File: src/rtl/track_predictor_core_if.sv
// Byte-stream input and result handshake bundle for track_predictor_core.
// The core connects as slave; the byte source / result consumer side is master.
interface track_predictor_core_if #(
    parameter int CH = 2
);
    logic [7:0]      in_data;
    logic            in_valid;
    logic            out_valid;
    logic            out_ready;
    logic [8*CH-1:0] out_pos;
    logic [9*CH-1:0] out_vel;

    modport master (
        output in_data, in_valid, out_ready,
        input  out_valid, out_pos, out_vel
    );

    modport slave (
        input  in_data, in_valid, out_ready,
        output out_valid, out_pos, out_vel
    );
endinterface

File: src/rtl/track_predictor_core.sv
// Deframes A5-headed, XOR-checked position samples, keeps a per-channel history ring
// and emits linearly extrapolated position plus signed velocity through valid/ready.
module track_predictor_core #(
    parameter int CH        = 2,
    parameter int DEPTH     = 16,
    parameter int SPAN      = 4,
    parameter int VSHIFT    = 2,
    parameter int LOOKAHEAD = 2,
    parameter int DEDUP     = 1
) (
    input  logic                  clk,
    input  logic                  reset,
    track_predictor_core_if.slave bus,
    input  logic                  mode,
    input  logic                  flush,
    output logic                  warm,
    output logic                  overrun,
    output logic [7:0]            frame_err_cnt
);
    localparam int PW = 8 * CH;
    localparam int VW = 9 * CH;
    localparam int AW = $clog2(DEPTH);
    localparam int CW = $clog2(DEPTH + 1);
    localparam int IW = $clog2(CH + 1);
    localparam logic signed [12:0] LA = 13'(LOOKAHEAD);

    typedef enum logic [1:0] {HUNT, PAYLOAD, CHECK} state_t;

    state_t          state, state_nx;
    logic [IW-1:0]   byte_idx;
    logic [PW-1:0]   pay_p0, pay_p1, last_pay;
    logic            last_vld;
    logic [7:0]      csum;
    logic            csum_ok, csum_bad, is_dup, accept_p0;
    logic            vld_p1, vld_p2;
    logic [PW-1:0]   hist_mem [DEPTH];
    logic [AW-1:0]   wr_ptr;
    logic [CW-1:0]   count, count_nx;
    logic [PW-1:0]   newest_p2, old_p2;
    logic [PW-1:0]   res_pos;
    logic [VW-1:0]   res_vel;
    logic            out_valid_q;
    logic [PW-1:0]   out_pos_q;
    logic [VW-1:0]   out_vel_q;

    function automatic logic [7:0] clamp_u8(input logic signed [12:0] v);
        if (v < 0)
            return 8'd0;
        else if (v > 13'sd255)
            return 8'd255;
        else
            return v[7:0];
    endfunction

    function automatic logic signed [8:0] velocity(input logic [7:0] nw, input logic [7:0] od);
        logic signed [8:0] diff;
        diff = $signed({1'b0, nw}) - $signed({1'b0, od});
        return diff >>> VSHIFT;
    endfunction

    function automatic logic [7:0] predict(input logic [7:0] nw, input logic signed [8:0] vel);
        logic signed [12:0] sum;
        sum = $signed({5'b0, nw}) + $signed({{4{vel[8]}}, vel}) * LA;
        return clamp_u8(sum);
    endfunction

    always_ff @(posedge clk or posedge reset) begin
        if (reset)
            state <= HUNT;
        else
            state <= state_nx;
    end

    always_comb begin
        state_nx = state;
        if (bus.in_valid) begin
            case (state)
                HUNT:    if (bus.in_data == 8'hA5) state_nx = PAYLOAD;
                PAYLOAD: if (byte_idx == IW'(CH - 1)) state_nx = CHECK;
                default: state_nx = HUNT;
            endcase
        end
    end

    always_ff @(posedge clk or posedge reset) begin
        if (reset)
            byte_idx <= '0;
        else if (bus.in_valid) begin
            if (state == HUNT)
                byte_idx <= '0;
            else if (state == PAYLOAD)
                byte_idx <= byte_idx + 1'b1;
        end
    end

    always_ff @(posedge clk) begin
        for (int c = 0; c < CH; c++)
            if (bus.in_valid && state == PAYLOAD && byte_idx == IW'(c))
                pay_p0[8*c +: 8] <= bus.in_data;
    end

    always_comb begin
        csum = '0;
        for (int c = 0; c < CH; c++)
            csum = csum ^ pay_p0[8*c +: 8];
    end

    assign csum_ok   = bus.in_valid && (state == CHECK) && (bus.in_data == csum);
    assign csum_bad  = bus.in_valid && (state == CHECK) && (bus.in_data != csum);
    assign is_dup    = (DEDUP != 0) && last_vld && (pay_p0 == last_pay);
    assign accept_p0 = csum_ok && !is_dup && !flush;

    always_ff @(posedge clk or posedge reset) begin
        if (reset)
            frame_err_cnt <= '0;
        else if (csum_bad && frame_err_cnt != 8'hFF)
            frame_err_cnt <= frame_err_cnt + 8'd1;
    end

    // p0 -> p1: accepted payload is staged for the history write
    always_ff @(posedge clk or posedge reset) begin
        if (reset)
            vld_p1 <= 1'b0;
        else
            vld_p1 <= accept_p0;
    end

    always_ff @(posedge clk) begin
        if (accept_p0)
            pay_p1 <= pay_p0;
    end

    // p1 -> p2: history write, newest/old sample capture, warm update
    assign count_nx = (count == CW'(DEPTH)) ? count : count + 1'b1;

    always_ff @(posedge clk or posedge reset) begin
        if (reset) begin
            vld_p2   <= 1'b0;
            wr_ptr   <= '0;
            count    <= '0;
            warm     <= 1'b0;
            last_vld <= 1'b0;
        end else if (flush) begin
            vld_p2   <= 1'b0;
            wr_ptr   <= '0;
            count    <= '0;
            warm     <= 1'b0;
            last_vld <= 1'b0;
        end else begin
            vld_p2 <= vld_p1;
            if (vld_p1) begin
                wr_ptr   <= wr_ptr + 1'b1;
                count    <= count_nx;
                warm     <= (count_nx >= CW'(SPAN + 1));
                last_vld <= 1'b1;
            end
        end
    end

    always_ff @(posedge clk) begin
        if (vld_p1 && !flush) begin
            hist_mem[wr_ptr] <= pay_p1;
            last_pay         <= pay_p1;
            newest_p2        <= pay_p1;
            old_p2           <= hist_mem[wr_ptr - AW'(SPAN)];
        end
    end

    always_comb begin
        res_pos = newest_p2;
        res_vel = '0;
        if (mode && warm) begin
            for (int c = 0; c < CH; c++) begin
                res_vel[9*c +: 9] = velocity(newest_p2[8*c +: 8], old_p2[8*c +: 8]);
                res_pos[8*c +: 8] = predict(newest_p2[8*c +: 8], res_vel[9*c +: 9]);
            end
        end
    end

    // p2 -> out: load result; overwriting an unaccepted one flags overrun
    always_ff @(posedge clk or posedge reset) begin
        if (reset) begin
            out_valid_q <= 1'b0;
            overrun     <= 1'b0;
            out_pos_q   <= '0;
            out_vel_q   <= '0;
        end else if (flush) begin
            out_valid_q <= 1'b0;
            overrun     <= 1'b0;
        end else if (vld_p2) begin
            out_valid_q <= 1'b1;
            out_pos_q   <= res_pos;
            out_vel_q   <= res_vel;
            if (out_valid_q && !bus.out_ready)
                overrun <= 1'b1;
        end else if (bus.out_ready) begin
            out_valid_q <= 1'b0;
        end
    end

    assign bus.out_valid = out_valid_q;
    assign bus.out_pos   = out_pos_q;
    assign bus.out_vel   = out_vel_q;
endmodule

File: src/flat_wrapper.sv
// flat-port wrapper written by rule: the top's interface ports become plain ports
module track_predictor_core_flat 
#(
    parameter int CH        = 2,
    parameter int DEPTH     = 16,
    parameter int SPAN      = 4,
    parameter int VSHIFT    = 2,
    parameter int LOOKAHEAD = 2,
    parameter int DEDUP     = 1
)
  (clk, reset, mode, flush, warm, overrun, frame_err_cnt, bus_in_data, bus_in_valid, bus_out_ready, bus_out_valid, bus_out_pos, bus_out_vel);
  track_predictor_core_if #(.CH(CH)) bus_i ();
  input  logic clk;
  input  logic reset;
  input  logic mode;
  input  logic flush;
  output logic warm;
  output logic overrun;
  output logic [7:0] frame_err_cnt;
  input wire logic [$bits(bus_i.in_data)-1:0] bus_in_data;
  input wire logic [$bits(bus_i.in_valid)-1:0] bus_in_valid;
  input wire logic [$bits(bus_i.out_ready)-1:0] bus_out_ready;
  output wire logic [$bits(bus_i.out_valid)-1:0] bus_out_valid;
  output wire logic [$bits(bus_i.out_pos)-1:0] bus_out_pos;
  output wire logic [$bits(bus_i.out_vel)-1:0] bus_out_vel;
  assign bus_i.in_data = bus_in_data;
  assign bus_i.in_valid = bus_in_valid;
  assign bus_i.out_ready = bus_out_ready;
  assign bus_out_valid = bus_i.out_valid;
  assign bus_out_pos = bus_i.out_pos;
  assign bus_out_vel = bus_i.out_vel;
  track_predictor_core #(.CH(CH), .DEPTH(DEPTH), .SPAN(SPAN), .VSHIFT(VSHIFT), .LOOKAHEAD(LOOKAHEAD), .DEDUP(DEDUP)) u_core (.clk(clk), .reset(reset), .bus(bus_i), .mode(mode), .flush(flush), .warm(warm), .overrun(overrun), .frame_err_cnt(frame_err_cnt));
endmodule
File: config.mk
export PLATFORM = asap7
export DESIGN_NAME = track_predictor_core_flat
export DESIGN_NICKNAME = d
export VERILOG_FILES = /design/src/rtl/track_predictor_core_if.sv /design/src/rtl/track_predictor_core.sv /design/src/flat_wrapper.sv
export SDC_FILE = /design/constraint.sdc
export NUM_CORES = 1
export LEC_CHECK = 0
export ABC_AREA = 1
export BUFFER_PORTS_ARGS = -buffer_cell BUFx2_ASAP7_75t_R
export CORE_ASPECT_RATIO = 1.5
export CORE_MARGIN = 1
export CORE_UTILIZATION = 67
export CORNER = BC
export DETAILED_ROUTE_END_ITERATION = 10
export GPL_ROUTABILITY_DRIVEN = 0
export PLACE_DENSITY = 0.95
export SYNTH_ARGS = -nofsm -noshare
export SYNTH_HDL_FRONTEND = slang
export SYNTH_SLANG_ARGS = --single-unit
File: constraint.sdc
# times in ps, capacitances in fF
create_clock -name clk -period 528 [get_ports clk]
set_input_delay 105.6 -clock clk [delete_from_list [all_inputs] [get_ports clk]]
set_output_delay 105.6 -clock clk [all_outputs]
set_load 2 [all_outputs]
==> results of run 1 <==
-- metal layers --
metal	part of all wire	vias to the layer above	routed length, um	global-route usage
M6	0	0	0	0
M3	0.56	1222	3170	0.320
M1	-	7046	-	-
M7	0	-	0	0
M2	0.30	9988	1680	0.265
M5	0.046	0	262	0.0411
M4	0.096	142	545	0.0151
-- worst register-to-register path, stage delays in order, from the launching register on --
cell and delay (ps):
DFFHQNx1 68, INVx1 29, NOR2x1 17, AOI21x1 21
XOR2x2 30, FAx1 38, FAx1 36, AOI21x1 21
NAND2x1 11, NOR2x1 14, NOR2x1 16, AOI21x1 32
NAND2x1 14, AOI21x1 10
-- kinds of logic after synthesis --
logic type               share of synthesized area
flip-flops                                   0.414
AND/OR/NAND/NOR                              0.191
AO/OA/AOI/OAI                                0.252
other                                     0.000158
adder cells (fa/ha/maj)                    0.00510
XOR/XNOR                                    0.0353
buffers and inverters                        0.102
-- flip-flops by register name, summed over array words and instances, names as in the netlist --
register and flops:
u_core.old_p2 16, u_core.count 5, u_core.byte_idx 2, u_core.pay_p0 16, u_core.last_vld 1, u_core.frame_err_cnt 8
u_core.overrun 1, u_core.bus.out_vel 14, u_core.bus.out_pos 16, u_core.vld_p2 1, u_core.vld_p1 1, u_core.pay_p1 16
u_core.state 2, u_core.wr_ptr 4, u_core.bus.out_valid 1, u_core.hist_mem 256, u_core.last_pay 16, u_core.warm 1
-- worst max-delay path by stage --
stage,start,end,cells past startpoint
after floorplan,u_core.last_pay[10],u_core.bus.out_pos[14],16
after global placement,flush,u_core.hist_mem[9][15],6
after detailed placement,flush,u_core.hist_mem[9][12],6
after CTS,u_core.last_pay[9],u_core.bus.out_pos[15],13
after global routing,u_core.last_pay[10],u_core.bus.out_pos[15],13
final,u_core.last_pay[10],u_core.bus.out_pos[15],13
-- final cells by class --
cell class	count	area, um2	share of cell area
Multi-Input combinational cell	1326	134	0.469
Tap cell	184	5.37	0.0187
Clock buffer	27	7.42	0.0259
Inverter	361	16.0	0.0558
Timing Repair Buffer	73	5.60	0.0195
Tie cell	57	2.49	0.00870
Sequential cell	377	115	0.401
Clock inverter	3	0.539	0.00188
-- power breakdown --
part | internal [uW] | switching [uW] | total (uW)
sequential | 1090 | 68.7 | 1160
clock | 401 | 368 | 769
combinational | 209 | 219 | 428
total | 1700 | 656 | 2360
-- metrics by stage --
| step | power [uW] | instance area (um2) | instances | setup WS, ps |
|---|---|---|---|---|
| after global routing | 2390 | 287 | 2408 | 154 |
| after floorplan | 1560 | 280 | 2282 | 221 |
| after detailed placement | 1620 | 279 | 2378 | 152 |
| after global placement | 1610 | 279 | 2378 | 155 |
| final | 2360 | 287 | 2408 | 154 |
| after CTS | 2350 | 287 | 2408 | 166 |
-- Yosys cell counts, types with 4 or more instances --
library cell and count:
XNOR2x2 18, BUFx2 148, AND3x1 15, BUFx6f 5, AO221x1 62, AND2x2 15, OAI21x1 68, AO21x1 320
AO22x1 27, AO32x1 9, AND5x1 4, AND4x1 5, NAND3x1 8, INVx1 352, OA211x2 65, DFFASRHQNx1 57
FAx1 5, XOR2x2 42, NOR2x1 376, AOI21x1 50, OR4x1 5, OA22x2 11, BUFx4f 4, INVx2 6
BUFx3 4, DFFHQNx1 320, NAND2x1 162, OA21x2 43
==> reports/qor.yml, run 1 <==
status: "complete, no violations"
skew_ps: 8.28
track_usage: 0.134
wl_per_cell_um: 2.35
avgViaCountPerCell: 7.64
io_pins: 59
worst_pin_slew_ps: 254
power_density_nw_per_um2: 8220
vias: 18400
leakage_uw: 0.178
cp.required_ps: 578
synthArstFlopShare: 0.151
min_from: "u_core.frame_err_cnt[7]"
clk_latency_ps: 71
crit_top_cell: "AOI21x1"
hold_viol_final: 0
cp_max_fo: 9
grt_pass1_wl_um: 8720
syn_avg_cell_area_um2: 0.125
worstSetupPathType: "register to register"
endpoint_kind: "register"
setup_tns_ps: 0
finalCritPeriodShare: 0.708
r2r_cells: 13
nNetsFinal: 2233
hp-class: "register to register"
cts_tree: "done"
n_fill_cell: 1758
min_to: "u_core.frame_err_cnt[7]"
max-cap-violations: 0
slew_violations: 0
drive_above_1_share: 0.141
synthFlopType: "DFFHQNx1"
ant_nets: 0
final_util: 0.696
first_iter_violations: 506
grt_pass1_vias: 17200
initial_core_util: 0.674
yosys.area.top_type: "DFFHQNx1"
fp.dieH_um: 26.9
cts_setup_buffers: 0
overflow: 0
max_freq_ghz: 2.68
areaGrowthSynthToFinish_pct: 3.29
arrival_ps: 424
cts.clk_slew.worst_paths_ps: 22
holdPathStages: 1
die_w_um: 18.6
synth_top_cell_area_share: 0.336
whs_ps: 37.3
synth_area_um2: 278
hold_buffers: 0
root_buffer: "BUFx8"
cts.sinks: 377
slew-limit-headroom: 0.206
final_common_cell: "NOR2x1"
ys_types: 41
synthesis.instances: 2226
num_rows: 92
final_cell_mix: "375 x NOR2x1, 351 x INVx1, 320 x AO21x1, 320 x DFFHQNx1, 162 x NAND2x1"
timing.rr.end: "u_core.bus.out_pos[15]"
first_pass_iters: 4
rrSetupSlack_ps: 154
grt_max_degree: 69
drc: 0
rsz0062_at_grt: "false"
cp-start-kind: "register"
critPathTopFamily: "compound AO/OA/AOI/OAI gates"
setup_viol: 0
core_area_um2: 412
portBuffers: 58
ys_seq_area_frac: 0.414
synth_area_leaders: "DFFHQNx1 34%, NOR2x1 12%, AO21x1 10%"
critPathBufInv: 1
fin_crit_ps: 374
cts_made_buffers: 18
r2r_start: "u_core.last_pay[10]"
antennaDiodeCount: 0
h-tree-depth: 1
crit_slowest_cell: "DFFHQNx1"
wl_um: 5650
hpwl_um: 3910
cts-resized-gates: 0
cts.path.max_buffers: 3
dieArea_um2: 501
yosys_warnings: 1
slowest_delay_ps: 68
path_cells: "INVx1 > NOR2x1 > AOI21x1 > XOR2x2 > FAx1 > FAx1 > AOI21x1 > NAND2x1 > NOR2x1 > NOR2x1 > AOI21x1 > NAND2x1 > AOI21x1"
yosys_register_bits: 377
peakVddDrop_v: 0.00944
Power figures use the tool's default switching activity.
==> run 2: changes to the inputs <==
Settings changed: CORE_UTILIZATION 67 to 63, PLACE_DENSITY 0.95 to 0.92.
Clock period 528 ps to 380 ps, I/O delays scaled along.
==> run 2 against run 1 <==
  * Die area grew 5.8%
  * Clock-buffer cell count shrank 1
  * Clock skew shrank 0.47 ps
  * Fmax grew 4.6%
  * Via count shrank 0.91%
  * Largest power group unchanged
  * First-iteration DRC count grew 4.7%
  * Combinational power grew 38%
  * Worst hold slack lost 12 ps
  * Critical endpoint is now u_core.bus.out_pos[10]
  * Highest routed layer unchanged
  * Sequential cell count is the same
  * Clock power grew 27%
  * Power grew 35%
  * Sequential share of layout area shrank 0.28 points
==> reports/qor.yml, run 2 (synthesized netlist as in run 1, its figures left out) <==
status: "complete, no violations"
stdcell_count: 2438
critPathBufInv: 0
ff_latch_area_um2: 115
rsz0062_at_grt: "false"
setup_tns_ps: 0
first_iter_violations: 530
m3_length_um: 3180
intPower_uw: 2270
worst_pin_slew_ps: 146
antennaDiodeCount: 0
leakage_uw: 0.181
h-tree-depth: 1
endpoint_kind: "register"
n_fill_cell: 1917
cts_setup_buffers: 0
hold_viol_final: 0
cts_made_buffers: 18
max-cap-violations: 0
cts_tree: "done"
crit_top_cell: "AOI21x1"
power_density_nw_per_um2: 11000
num_rows: 94
seq_power_share: 0.506
rrSetupSlack_ps: 23
setup_viol: 0
switchingPower_uw: 904
cts.clk_slew.worst_paths_ps: 18
slew_violations: 0
root_buffer: "BUFx8"
cp-start-kind: "register"
critPathTopFamily: "simple AND/OR/NAND/NOR gates"
cp-startpoint: "u_core.last_pay[9]"
hpwl_um: 4030
io_pins: 59
cp_max_fo: 10
first_pass_iters: 4
hp-class: "input port to register"
hold_buffers: 0
combPwrFrac: 0.186
arrival_ps: 409
finalCritPeriodShare: 0.940
core_area_um2: 433
skew_ps: 7.81
timing.rr.end: "u_core.bus.out_pos[10]"
largest_reg_flops: 256
slowest_delay_ps: 69
track_usage: 0.129
dp.cells: 2406
fp.dieH_um: 27.7
avgViaCountPerCell: 7.48
ant_nets: 0
worstSetupPathType: "register to register"
cts.sinks: 377
vias: 18200
cts-resized-gates: 0
drc: 0
final_common_cell: "NOR2x1"
path_cells: "NOR2x1 > AOI21x1 > XOR2x2 > NAND2x1 > FAx1 > FAx1 > AOI21x1 > NAND2x1 > NOR2x1 > NOR2x1 > AOI21x1 > NAND2x1 > AOI21x1"
wl_um: 5660
dieArea_um2: 530
grt_max_degree: 69
clockPowerShare: 0.308
top_layer_used: "M5"
cts.path.max_buffers: 3
portBuffers: 58
peakVddDrop_v: 0.00591
regMostFlops: "u_core.hist_mem"
grt_pass1_vias: 17200
die_w_um: 19.1
r2r_start: "u_core.last_pay[9]"
dr_wl_m4_um: 603
slew-limit-headroom: 0.545
cp.required_ps: 432
clk_latency_ps: 68
fin_crit_ps: 357
final_cell_mix: "375 x NOR2x1, 351 x INVx1, 320 x AO21x1, 320 x DFFHQNx1, 162 x NAND2x1"
areaGrowthSynthToFinish_pct: 4.01
multi_input_area_um2: 134
timing.critical_path.to: "u_core.bus.out_pos[10]"
crit_slowest_cell: "DFFHQNx1"
grt_pass1_wl_um: 8810
wl_per_cell_um: 2.32
max_freq_ghz: 2.80
initial_core_util: 0.641
drive_above_1_share: 0.151
wl_m2_um: 1640
swShare: 0.284
r2r_cells: 13
nNetsFinal: 2257
overflow: 0
worst-path-stages: 13
==> run 2: per-stage QoR <==
| step | util | setup WS (ps) | cell area (um2) | hold slack (ps) | power (uW) |
|---|---|---|---|---|---|
| after global placement | 0.650 | 49.6 | 282 | 37.3 | 2240 |
| after CTS | 0.667 | 29.2 | 289 | 22.4 | 3180 |
| after detailed placement | 0.650 | 35.1 | 282 | 37.2 | 2250 |
| final | 0.667 | 22.8 | 289 | 25.1 | 3180 |
| after floorplan | - | 72.9 | 280 | 36.0 | 2160 |
| after global routing | 0.667 | 10.9 | 289 | 22.9 | 3240 |
==> run 2: power by group through the flow <==
stage                     clock network (uW)  registers [uW]  logic [uW]
after floorplan                            0            1630         538
after global placement                     0            1660         577
after detailed placement                   0            1660         586
after CTS                                976            1610         588
after global routing                    1020            1610         612
final                                    977            1610         591
==> run 2: worst reg2reg max path, stage by stage, from the launching register on <==
cell      delay, ps
DFFHQNx1         69
NOR2x1           28
AOI21x1          19
XOR2x2           31
NAND2x1          10
FAx1             34
FAx1             32
AOI21x1          21
NAND2x1          11
NOR2x1           13
NOR2x1           16
AOI21x1          31
NAND2x1          14
AOI21x1          11
==> run 2: per-layer routing <==
layer / global-route usage / vias up
M1: - / 7097
M2: 0.249 / 9730
M3: 0.317 / 1281
M4: 0.0159 / 123
M5: 0.0335 / 0
M6: 0 / 0
M7: 0 / -
==> run 2: final cells by class <==
cell class,instances,area share
multi-input cells,1326,0.465
repair buffers,97,0.0291
tie cells,57,0.00864
well taps,188,0.0190
clock inverters,6,0.00242
flip-flops and latches,377,0.398
inverters,361,0.0555
clock buffers,26,0.0220
==> run 2: worst min-delay path by stage <==
stage | start | endpoint | slack [ps] | cells after the start
floorplan | u_core.frame_err_cnt[7] | u_core.frame_err_cnt[7] | 36 | 1
global placement | u_core.frame_err_cnt[7] | u_core.frame_err_cnt[7] | 37 | 1
detailed placement | u_core.frame_err_cnt[7] | u_core.frame_err_cnt[7] | 37 | 1
CTS | bus_in_data[2] | u_core.pay_p0[10] | 22 | 2
global route | bus_in_data[2] | u_core.pay_p0[2] | 23 | 2
finish | bus_in_data[2] | u_core.pay_p0[2] | 25 | 2
==> run 3: changes to the inputs <==
Settings changed: PLACE_DENSITY 0.92 to 0.83, SLEW_MARGIN set to 40.
==> run 3 against run 2 <==
  * Register-to-register slack better by 12 ps
  * Critical endpoint is now u_core.bus.out_pos[12]
  * Combinational power about the same
  * Non-clock buffer count up 6
  * Sequential power about the same
  * Via count down 0.89%
  * Sequential cell count unchanged
  * Utilization up 0.34 points
  * Clock skew up 1.6 ps
  * Largest power group unchanged
  * Clock-buffer cell count up 2
  * Clock power up 12%
==> reports/qor.yml, run 3 (synthesized netlist as in run 1, its figures left out) <==
status: "complete, no violations"
slew_violations: 0
hpwl_um: 3880
critPathTopFamily: "simple AND/OR/NAND/NOR gates"
cts.clk_slew.worst_paths_ps: 16
portBuffers: 58
grt_max_degree: 69
worstSetupPathType: "register to register"
fin_crit_ps: 345
wl_per_cell_um: 2.27
track_usage: 0.125
vias: 18100
finalCritPeriodShare: 0.907
regMostFlops: "u_core.hist_mem"
drive_above_1_share: 0.153
die_w_um: 19.1
hp-class: "input port to register"
h-tree-depth: 1
fp.dieH_um: 27.7
dp.cells: 2412
skew_ps: 9.45
first_iter_violations: 553
final_cell_mix: "375 x NOR2x1, 351 x INVx1, 320 x AO21x1, 320 x DFFHQNx1, 162 x NAND2x1"
hold_buffers: 0
max_freq_ghz: 2.90
grt_pass1_vias: 17100
critPathBufInv: 0
power_density_nw_per_um2: 11400
antennaDiodeCount: 0
m3_length_um: 3010
first_pass_iters: 5
final_common_cell: "NOR2x1"
cts_tree: "done"
cts.sinks: 377
crit_top_cell: "AOI21x1"
crit_slowest_cell: "DFFHQNx1"
max-cap-violations: 0
cp.required_ps: 432
finalPower_uw: 3300
num_rows: 94
cp_max_fo: 10
drc: 0
cts-resized-gates: 0
cp-start-kind: "register"
clk_latency_ps: 70
path_cells: "NOR2x1 > AOI21x1 > XOR2x2 > NAND2x1 > FAx1 > FAx1 > AOI21x1 > NAND2x1 > NOR2x1 > NOR2x1 > AOI21x1 > NAND2x1 > AOI21x1"
areaGrowthSynthToFinish_pct: 4.54
setup_tns_ps: 0
leakage_uw: 0.182
avgViaCountPerCell: 7.39
wl_m2_um: 1820
endpoint_kind: "register"
dieArea_um2: 530
rsz0062_at_grt: "false"
grt_pass1_wl_um: 8630
initial_core_util: 0.641
cts_made_buffers: 18
io_pins: 59
slowest_delay_ps: 68
root_buffer: "BUFx8"
arrival_ps: 397
nNetsFinal: 2263
slew-limit-headroom: 0.533
ant_nets: 0
setup_viol: 0
hold_viol_final: 0
largest_reg_flops: 256
dr_wl_m4_um: 477
wl_um: 5550
worst_pin_slew_ps: 149
stdcell_count: 2444
overflow: 0
cts_setup_buffers: 0
core_area_um2: 433
whs_ps: 25.3
peakVddDrop_v: 0.00552
cts.path.max_buffers: 3
==> run 3: cell types whose count changed in the layout (fill, tap and decap cells not counted), moves of 2 or more <==
| cell | delta |
|---|---|
| BUFx2 | -2 |
| BUFx3 | +10 |
| BUFx6f | -4 |
| INVx3 | -3 |
| BUFx24 | +2 |
| BUFx12 | +3 |
| INVx4 | +2 |
==> run 3: layer usage <==
metal,GRT usage,share of wire
M2,0.253,0.33
M7,0,0
M6,0,0
M3,0.295,0.54
M5,0.0383,0.043
M4,0.0161,0.086
==> run 3: metrics by stage <==
step / instance area (um2) / setup WS (ps) / util
after CTS: 290 / 40.2 / 0.670
final: 290 / 35.3 / 0.670
after global routing: 290 / 19.3 / 0.670
after global placement: 282 / 49.4 / 0.651
after detailed placement: 282 / 41.8 / 0.651
after floorplan: 280 / 72.9 / -
==> run 3: report_power, final <==
part	switching (uW)	total, uW	leakage [uW]	internal (uW)
Clock	520	1090	0.00790	572
Sequential	95.9	1610	0.0502	1510
Combinational	302	592	0.124	290
==> run 3: final timing paths <==
kind | start | endpoint | slack [ps] | cells past startpoint
min in group asynchronous | reset | u_core.frame_err_cnt[7] | 45 | 2
worst min-delay path | bus_in_data[2] | u_core.pay_p0[2] | 25 | 2
worst min register to register | u_core.frame_err_cnt[7] | u_core.frame_err_cnt[7] | 38 | 1
worst max-delay path | u_core.last_pay[9] | u_core.bus.out_pos[12] | 35 | 13
max in group asynchronous | reset | u_core.wr_ptr[0] | 259 | 3
worst max register to register | u_core.last_pay[9] | u_core.bus.out_pos[12] | 35 | 13
==> run 3: area by class of cell <==
class / instances / area (um2)
Fill cell: 2185 / 143
Multi-Input combinational cell: 1326 / 134
Sequential cell: 377 / 115
Inverter: 361 / 16.0
Timing Repair Buffer: 103 / 8.69
Clock buffer: 28 / 7.61
Tap cell: 188 / 5.48
Tie cell: 57 / 2.49
Clock inverter: 4 / 0.612
==> run 3: worst reg2reg max path, stage by stage, from the launching register on <==
cell and delay (ps):
DFFHQNx1 68, NOR2x1 26, AOI21x1 18, XOR2x2 31
NAND2x1 9, FAx1 32, FAx1 31, AOI21x1 21
NAND2x1 10, NOR2x1 13, NOR2x1 15, AOI21x1 30
NAND2x1 14, AOI21x1 11
